`config.mk`:
```
export PLATFORM = ihp-sg13g2
export DESIGN_NAME = switch_debouncer
export DESIGN_NICKNAME = d
export VERILOG_FILES = /design/src/rtl/switch_debouncer.sv
export SDC_FILE = /design/constraint.sdc
export NUM_CORES = 1
export LEC_CHECK = 0
export BUFFER_PORTS_ARGS = -buffer_cell sg13g2_buf_2
export CORE_AREA = 18 18 113 116
export DETAILED_ROUTE_END_ITERATION = 7
export DIE_AREA = 0 0 131 134
export PLACE_DENSITY = 0.69
export SYNTH_ARGS = -nofsm -noshare
export SYNTH_HDL_FRONTEND = slang
export SYNTH_SLANG_ARGS = --single-unit
```
`constraint.sdc`:
```
create_clock -name clk_i -period 2 [get_ports clk_i]
set_input_delay 0.3 -clock clk_i [delete_from_list [all_inputs] [get_ports clk_i]]
set_output_delay 0.3 -clock clk_i [all_outputs]
set_load 0.005 [all_outputs]
```
`src/rtl/switch_debouncer.sv`:
```
// Per-channel two-flop synchroniser plus stability counter producing a clean level and rise/fall pulses.
// Optional push-on/push-off latch output enabled by defining DEBOUNCE_TOGGLE_EN.
`timescale 1ns/1ps
module switch_debouncer #(
  parameter  int N_SW       = 2,
  parameter  int STABLE_CNT = 1000000,
  localparam int CNT_W      = $clog2(STABLE_CNT)
) (
  input  logic            clk_i,
  input  logic            rst_n_i,
  input  logic [N_SW-1:0] sw_i,
  output logic [N_SW-1:0] sw_clean_o,
  output logic [N_SW-1:0] sw_rise_o,
  output logic [N_SW-1:0] sw_fall_o
`ifdef DEBOUNCE_TOGGLE_EN
  ,
  output logic [N_SW-1:0] sw_toggle_o
`endif
);

  localparam logic [CNT_W-1:0] CNT_MAX = CNT_W'(STABLE_CNT - 1);

  genvar gi;
  generate
    for (gi = 0; gi < N_SW; gi++) begin : g_ch
      logic             s1_q, s2_q;
      logic             clean_q, clean_d;
      logic             rise_q, rise_d;
      logic             fall_q, fall_d;
      logic [CNT_W-1:0] cnt_q, cnt_d;

      // Any sample matching the clean level drops the count back to zero.
      always_comb begin
        cnt_d   = '0;
        clean_d = clean_q;
        rise_d  = 1'b0;
        fall_d  = 1'b0;
        if (s2_q != clean_q) begin
          if (cnt_q == CNT_MAX) begin
            clean_d = s2_q;
            rise_d  = s2_q;
            fall_d  = ~s2_q;
          end else begin
            cnt_d = cnt_q + 1'b1;
          end
        end
      end

      always_ff @(posedge clk_i or negedge rst_n_i) begin
        if (!rst_n_i) begin
          s1_q    <= 1'b0;
          s2_q    <= 1'b0;
          cnt_q   <= '0;
          clean_q <= 1'b0;
          rise_q  <= 1'b0;
          fall_q  <= 1'b0;
        end else begin
          s1_q    <= sw_i[gi];
          s2_q    <= s1_q;
          cnt_q   <= cnt_d;
          clean_q <= clean_d;
          rise_q  <= rise_d;
          fall_q  <= fall_d;
        end
      end

      assign sw_clean_o[gi] = clean_q;
      assign sw_rise_o[gi]  = rise_q;
      assign sw_fall_o[gi]  = fall_q;

`ifdef DEBOUNCE_TOGGLE_EN
      logic tog_q, tog_d;

      // Flips one cycle after each rise pulse.
      assign tog_d = tog_q ^ rise_q;

      always_ff @(posedge clk_i or negedge rst_n_i) begin
        if (!rst_n_i) tog_q <= 1'b0;
        else          tog_q <= tog_d;
      end

      assign sw_toggle_o[gi] = tog_q;
`endif
    end
  endgenerate

endmodule
```
# Word level (Yosys, flattened, before mapping)
# Cells that the tools add are included.
word_totals:
  regBits: 50
  wordCells: 34
op_classes:
  add_sub_neg: 2
  bitwise: 2
  eq_ne: 4
  n_reduce_logical: 2
  muxes: 12
op_table:
  columns: ["cell", "count"]
  rows:
  - ["20-bit 2-to-1 mux", 4]
  - ["20-bit by 1-bit adder with 20-bit output (second input constant)", 2]
  - ["20-bit == test (second input constant)", 2]
  - ["1-bit 2-to-1 mux", 8]
  - ["2-bit AND reduction", 2]
  - ["1-bit != test", 2]
  - ["1-bit inverter", 2]

# Depth between registers and ports, before layout
# Gate-level depths: netlist of run 1.
logic_depth:
  ltp_word: 3
  ltp_mapped: 6
  depth_no_buf: 4

# Worst setup path after synthesis of run 1
# Ideal clock, no wire load.
synth_timing:
  kind: "flip-flop to flip-flop"
  from: "register g_ch[0].cnt_q[0]"
  to: "register g_ch[0].cnt_q[19]"
  period_less_slack_ps: 1155
  t_arrival_ps: 1017
  path_slack_ps: 845
  stages_incl_launch_ff: 6
  n_path_buf: 1
  cell_sequence: "dfrbpq_1 > nand4_1 > buf_1 > nor4_2 > mux2_1 > nor4_1"
synth_between:
  elab_chain_cells: 3
  word_cells_on_any_way: 4
  cone_classes: "add/sub: 1; eq/ne: 1; mux: 2"
synth_lines:
  columns: ["element", "line", "source"]
  rows:
  - ["start: declaration", "30", "logic [CNT_W-1:0] cnt_q, cnt_d;"]
  - ["start signal: assignment", "60", "cnt_q <= cnt_d;"]
  - ["20-bit by 1-bit adder with 20-bit output / 20-bit == test (equally long branches)", "44, 39", null]
  - ["20-bit 2-to-1 mux (*)", "39", "if (cnt_q == CNT_MAX) begin"]
  - ["20-bit 2-to-1 mux (*)", "38", "if (s2_q != clean_q) begin"]
  - ["named net g_ch[0].cnt_d[19]", "30", null]
# The timed path passes the listed nets; every way through them passes the cells marked *.
# A chain may end at the register's enable or synchronous reset.

# Worst setup path after layout of run 1
layout_timing:
  from: "register g_ch[0].cnt_q[6]"
  to: "register g_ch[0].cnt_q[17]"
# Same word-level chain as after synthesis.

==> results of run 1 <==
worst register-to-register path: cells and delay by family, from the launching register on:
kind | cells | stage delay (ps)
flip-flops | 1 | 240
multiplexers | 1 | 230
AND/OR/NAND/NOR | 3 | 830
state kept, by name (all words and copies together) (netlist names):
name	count
g_ch.fall_q	2
g_ch.clean_q	2
g_ch.cnt_q	40
g_ch.s2_q	2
g_ch.rise_q	2
g_ch.s1_q	2
stage by stage:
| stage | setup slack (ps) | utilization (%) | cells | cell area, sq um | power, mW |
|---|---|---|---|---|---|
| 6_report | 573 | 51.8 | 263 | 4630 | 1.79 |
| 5_1_grt | 457 | 51.8 | 263 | 4630 | 1.84 |
| 4_1_cts | 578 | 51.8 | 263 | 4630 | 1.80 |
| 3_5_place_dp | 593 | 50.0 | 248 | 4470 | 1.42 |
| 3_3_place_gp | 633 | 50.0 | 248 | 4470 | 1.42 |
| 2_1_floorplan | 845 | - | 241 | 4410 | 1.40 |
logic make-up (layout without fill, tap and decap cells):
logic type / after synthesis / count (layout) / synth area share (%)
DFF: 50 / 50 / 55.5
buffers and inverters: 31 / 53 / 4.77
and+or+nand+nor: 112 / 112 / 24.7
muxes: 6 / 6 / 2.47
xor gates and xnor gates: 28 / 28 / 9.21
AOI/OAI and AO/OA: 14 / 14 / 3.37
power groups by stage:
| stage | clock network (mW) | registers [mW] | logic [mW] |
|---|---|---|---|
| after floorplan | 0 | 1.39 | 0.0149 |
| after global placement | 0 | 1.39 | 0.0364 |
| after detailed placement | 0 | 1.39 | 0.0360 |
| after CTS | 0.402 | 1.37 | 0.0365 |
| after global routing | 0.437 | 1.37 | 0.0404 |
| final | 0.390 | 1.37 | 0.0357 |
per-layer routing:
metal | routed length [microns] | track usage, % | vias up | part of all wire [%]
Metal4 | 52 | 0 | 0 | 0.92
Metal3 | 2550 | 7.53 | 17 | 45
Metal1 | - | - | 919 | -
Metal5 | 0 | 0 | - | 0
Metal2 | 3060 | 12.9 | 748 | 54
worst max-delay path by stage:
stage	to	start	cells after the start
2_1_floorplan	g_ch[0].cnt_q[19]	g_ch[0].cnt_q[0]	5
3_3_place_gp	g_ch[0].cnt_q[19]	g_ch[0].cnt_q[0]	4
3_5_place_dp	g_ch[0].cnt_q[19]	g_ch[0].cnt_q[6]	4
4_1_cts	g_ch[0].cnt_q[19]	g_ch[0].cnt_q[6]	4
5_1_grt	g_ch[0].cnt_q[18]	g_ch[0].cnt_q[0]	4
6_report	g_ch[0].cnt_q[17]	g_ch[0].cnt_q[6]	4
synth_stat cells (all sizes together) (4+ instances only):
cell	instances
dfrbpq	50
nand2	7
mux2	6
nor3	13
o21ai	7
buf	16
nor2	29
and4	4
and2	4
nor4	16
or3	6
nand4	13
nand3	7
a221oi	4
xor2	9
inv	15
xnor2	19
layout make-up:
class | count | area, sq um | share of cell area (%)
multi-input combinational | 160 | 1750 | 37.9
inverter | 15 | 81.6 | 1.76
clock inverter | 6 | 32.7 | 0.705
timing repair buffer | 23 | 183 | 3.96
clock buffer | 9 | 131 | 2.82
sequential | 50 | 2450 | 52.9
==> results.tsv, run 1 <==
stage	metric	value	unit
global_routing	antenna_found_initial	0	
floorplanning	fp.dieArea	17600	sq um
worst_setup_path	r2r_setup_slack	570	ps
clocking	hold_buffers	0	
logic_synthesis	yosysWarnings	1	
worst_setup_path	cp-end-kind	flop	
worst_setup_path	critPathRequiredTime	2090	ps
sta	finalMaxSlewViolations	0	
worst_setup_path	r2r_end	g_ch[0].cnt_q[17]	
power	p_clk_share	21.8	%
sta	fin_skew	5.43	ps
routing	vias	1684	
final_layout	layout_common_cells	dfrbpq_1 (50), nor2_1 (29), inv_1 (21)	
logic_synthesis	yosysTopAreaCell	dfrbpq_1	
final_layout	num_antenna_cells	0	
worst_setup_path	cp_data_arrival_time	1520	ps
worst_setup_path	worstRegToRegCells	4	
worst_setup_path	path_cells	nand4_1 > nor4_2 > mux2_1 > nor4_1	
worst_setup_path	crit_type	reg2reg	
sta	hold_viol_final	0	
power	pwr-share-seq	76.2	%
sta	finalCriticalPeriod	1430	ps
global_routing	grt_pass1_wl	9810	microns
global_routing	grt_max_degree	9	
logic_synthesis	synth.avg_cell_area	18.3	sq um
clocking	htreeDepth	3	
logic_synthesis	synth_nets	245	
floorplanning	tap_cells	0	
worst_setup_path	max_stage_delay	370	ps
clocking	cts_tree	done	
power	power.internal	1.54	mW
logic_synthesis	synth_cell_types	28	
clocking	cts_buffers	9	
logic_synthesis	synthFlopType	dfrbpq_1	
logic_synthesis	seq_area_frac_synth	55.5	%
hold_path	whs_endpoint	g_ch[0].s1_q	
flow_run	drv_cap	0	
logic_synthesis	synthTopCellsByArea	dfrbpq_1 (55%), xnor2_1 (6.2%), nor2_1 (4.8%)	
power	powerDensity	387	nW/um^2
sta	fmax	701	MHz
clocking	clk_latency	230	ps
floorplanning	io_pins	10	
global_routing	grt_pass1_vias	1745	
final_layout	nFillCells	506	
floorplanning	coreArea	8940	sq um
routing	drc	0	
routing	drtIter0Drc	88	
routing	wire_per_inst	21.5	microns
sta	finalCritPeriodShare	71.4	%
sta	slew-limit-headroom	84.5	%
logic_synthesis	synth_area	4410	sq um
place	portBuffers	9	
clocking	root_buffer	buf_4	
sta	tns	0	ps
hold_path	min_path_type	in2reg	
routing	dr.pass1.iters	4	
run_status	outcome	finished clean	
routing	postRouteAntennaNets	0	
clocking	cts_setup_buffers	0	
sta	drv_fanout	0	
hold_path	hold_start	sw_i[0]	
worst_setup_path	reg2reg_from	g_ch[0].cnt_q[6]	
final_layout	final_common_cell	dfrbpq_1	
global_routing	overflow	0	
logic_synthesis	postSynthCellCount	241	
power	p_comb_share	2.0	%
hold_path	hold_depth	1	
power	ir_drop	2670	uV
worst_setup_path	cp_num_buf_inv	0	
final_layout	drive_gt1_share	7.60	%
place	dpl.hpwl	4150	microns
clocking	clock_sinks	50	
clocking	ctsResizeCount	0	
floorplanning	die-height	134	microns
floorplanning	die_w	131	microns
final_layout	final_nets	263	
worst_setup_path	cp_slowest_cell	nand4_1	
clocking	cts_buffer_depth	2	
sta	rsz0062_at_grt	no	
clocking	cts.clk_slew.worst_paths	50	ps
floorplanning	row_count	25	
sta	final-setup-viol-count	0	
global_routing	grt_use_total	4.92	%
power	p_sw	0.248	mW
power	swShare	13.8	%
worst_setup_path	critPathTopFamily	simple AND/OR/NAND/NOR gates	
final_layout	syn_to_final_growth	4.93	%
logic_synthesis	ys_ff_latch	50	
worst_setup_path	cp_max_fo	8	
floorplanning	start_util	49.4	%
sta	tightestPinTransition	389	ps
power	p_leak	285	nW
sta	whs	154	ps
worst_setup_path	start_kind	flop	
routing	wl	5650	microns
logic_synthesis	synth_top_area_share	55.5	%
routing	via_per_inst	6.40	
place	gp_congestion	0.449	
Note: power is estimated with default switching activity, not from simulation.
==> inputs of run 2 (changes only) <==
Settings changed: PLACE_DENSITY 0.69 to 0.71.
Clock period 2 ns to 1.3 ns, I/O delays scaled along.
==> results.tsv, run 2 (synthesis gave the netlist of run 1 again) <==
stage	metric	value	unit
floorplanning	start_util	49.4	%
worst_setup_path	critPathTopFamily	simple AND/OR/NAND/NOR gates	
power	p_leak	281	nW
sta	finalCritPeriodShare	93.4	%
place	portBuffers	9	
routing	vias	1738	
hold_path	min_path_type	in2reg	
worst_setup_path	crit_type	reg2reg	
floorplanning	row_count	25	
global_routing	grt_use_total	5.10	%
clocking	cts_buffers	9	
final_layout	drive_gt1_share	8.96	%
floorplanning	fp.dieArea	17600	sq um
worst_setup_path	reg2reg_from	g_ch[0].cnt_q[7]	
floorplanning	tap_cells	0	
final_layout	final_nets	279	
worst_setup_path	r2r_setup_slack	90	ps
place	gp_congestion	0.452	
power	powerDensity	579	nW/um^2
floorplanning	die_w	131	microns
final_layout	syn_to_final_growth	7.77	%
worst_setup_path	critPathRequiredTime	1390	ps
sta	fmax	824	MHz
hold_path	hold_depth	1	
worst_setup_path	cp_slowest_cell	dfrbpq_1	
worst_setup_path	cp_max_fo	4	
global_routing	grt_max_degree	9	
power	ir_drop	4620	uV
hold_path	hold_start	sw_i[1]	
global_routing	antenna_found_initial	0	
run_status	outcome	finished clean	
sta	slew-limit-headroom	89.2	%
worst_setup_path	cp_num_buf_inv	1	
sta	finalCriticalPeriod	1210	ps
clocking	cts.clk_slew.worst_paths	50	ps
routing	drtIter0Drc	102	
clocking	clk_latency	230	ps
global_routing	grt_pass1_wl	10100	microns
sta	finalMaxSlewViolations	0	
clocking	root_buffer	buf_4	
sta	tightestPinTransition	270	ps
global_routing	grt_pass1_vias	1757	
worst_setup_path	path_cells	nand4_1 > nor4_2 > buf_2 > mux2_1 > nor4_1	
global_routing	overflow	0	
clocking	cts_tree	done	
final_layout	largest_register_ff_count	40	
clocking	cts_buffer_depth	2	
final_layout	layout_common_cells	dfrbpq_1 (50), nor2_1 (29), buf_1 (25)	
routing	via_per_inst	6.23	
final_layout	final_common_cell	dfrbpq_1	
worst_setup_path	worstRegToRegCells	5	
clocking	htreeDepth	3	
worst_setup_path	start_kind	flop	
sta	final-setup-viol-count	0	
sta	fin_skew	6.12	ps
final_layout	final_util	53.2	%
worst_setup_path	cp_data_arrival_time	1300	ps
hold_path	whs_endpoint	g_ch[1].s1_q	
place	dpl.hpwl	4550	microns
worst_setup_path	max_stage_delay	230	ps
final_layout	num_antenna_cells	0	
worst_setup_path	cp-end-kind	flop	
routing	wire_per_inst	21.8	microns
final_layout	largest-register	g_ch.cnt_q	
floorplanning	io_pins	10	
routing	dr.pass1.iters	4	
worst_setup_path	r2r_end	g_ch[0].cnt_q[17]	
floorplanning	coreArea	8940	sq um
flow_run	drv_cap	0	
clocking	clock_sinks	50	
routing	postRouteAntennaNets	0	
routing	wl	6090	microns
routing	drc	0	
sta	rsz0062_at_grt	no	
sta	hold_viol_final	0	
sta	drv_fanout	0	
sta	tns	0	ps
floorplanning	die-height	134	microns
worst_setup_path	crit_start	g_ch[0].cnt_q[7]	
==> run 2: through the flow <==
stage / instance area [sq um] / instances / hold WS [ps] / setup WS, ps / power (mW)
CTS: 4740 / 277 / 35.1 / 23.8 / 2.78
detailed placement: 4580 / 262 / 186 / 19.0 / 2.19
global placement: 4580 / 262 / 185 / 128 / 2.19
global route: 4760 / 279 / 14.0 / 6.06 / 2.84
floorplan: 4410 / 241 / 184 / 145 / 2.15
finish: 4760 / 279 / 47.5 / 86.2 / 2.76
==> run 2: layout make-up <==
type	instances	area (sq um)
Clock buffer	9	131
Clock inverter	6	32.7
Fill cell	484	4180
Inverter	15	81.6
Multi-Input combinational cell	160	1750
Sequential cell	50	2450
Timing Repair Buffer	39	308
==> run 2: how the worst max path moves through the flow <==
stage	end	cells after the start	slack, ps
floorplan	g_ch[0].cnt_q[19]	5	140
global placement	g_ch[0].cnt_q[19]	4	130
detailed placement	g_ch[0].cnt_q[19]	4	20
CTS	g_ch[0].cnt_q[19]	4	20
global route	g_ch[0].cnt_q[17]	5	6
finish	g_ch[0].cnt_q[17]	5	90
==> run 2: power breakdown <==
group / switching, mW / total [mW] / internal (mW)
logic: 0.0391 / 0.0582 / 0.0191
registers: 0.0126 / 2.10 / 2.09
clock network: 0.326 / 0.595 / 0.269
==> run 2: layer usage <==
| metal | wire (microns) | share of wire, % | vias up | track usage (%) |
|---|---|---|---|---|
| Metal1 | - | - | 952 | - |
| Metal2 | 3460 | 57 | 762 | 13.9 |
| Metal3 | 2550 | 42 | 24 | 7.41 |
| Metal4 | 83 | 1.4 | 0 | 0 |
| Metal5 | 0 | 0 | - | 0 |
==> run 2: repair_timing <==
item,in CTS,in global routing
setup buffers,0,2
setup endpoints to repair,0,3
hold buffers,0,0
resized for setup,0,0
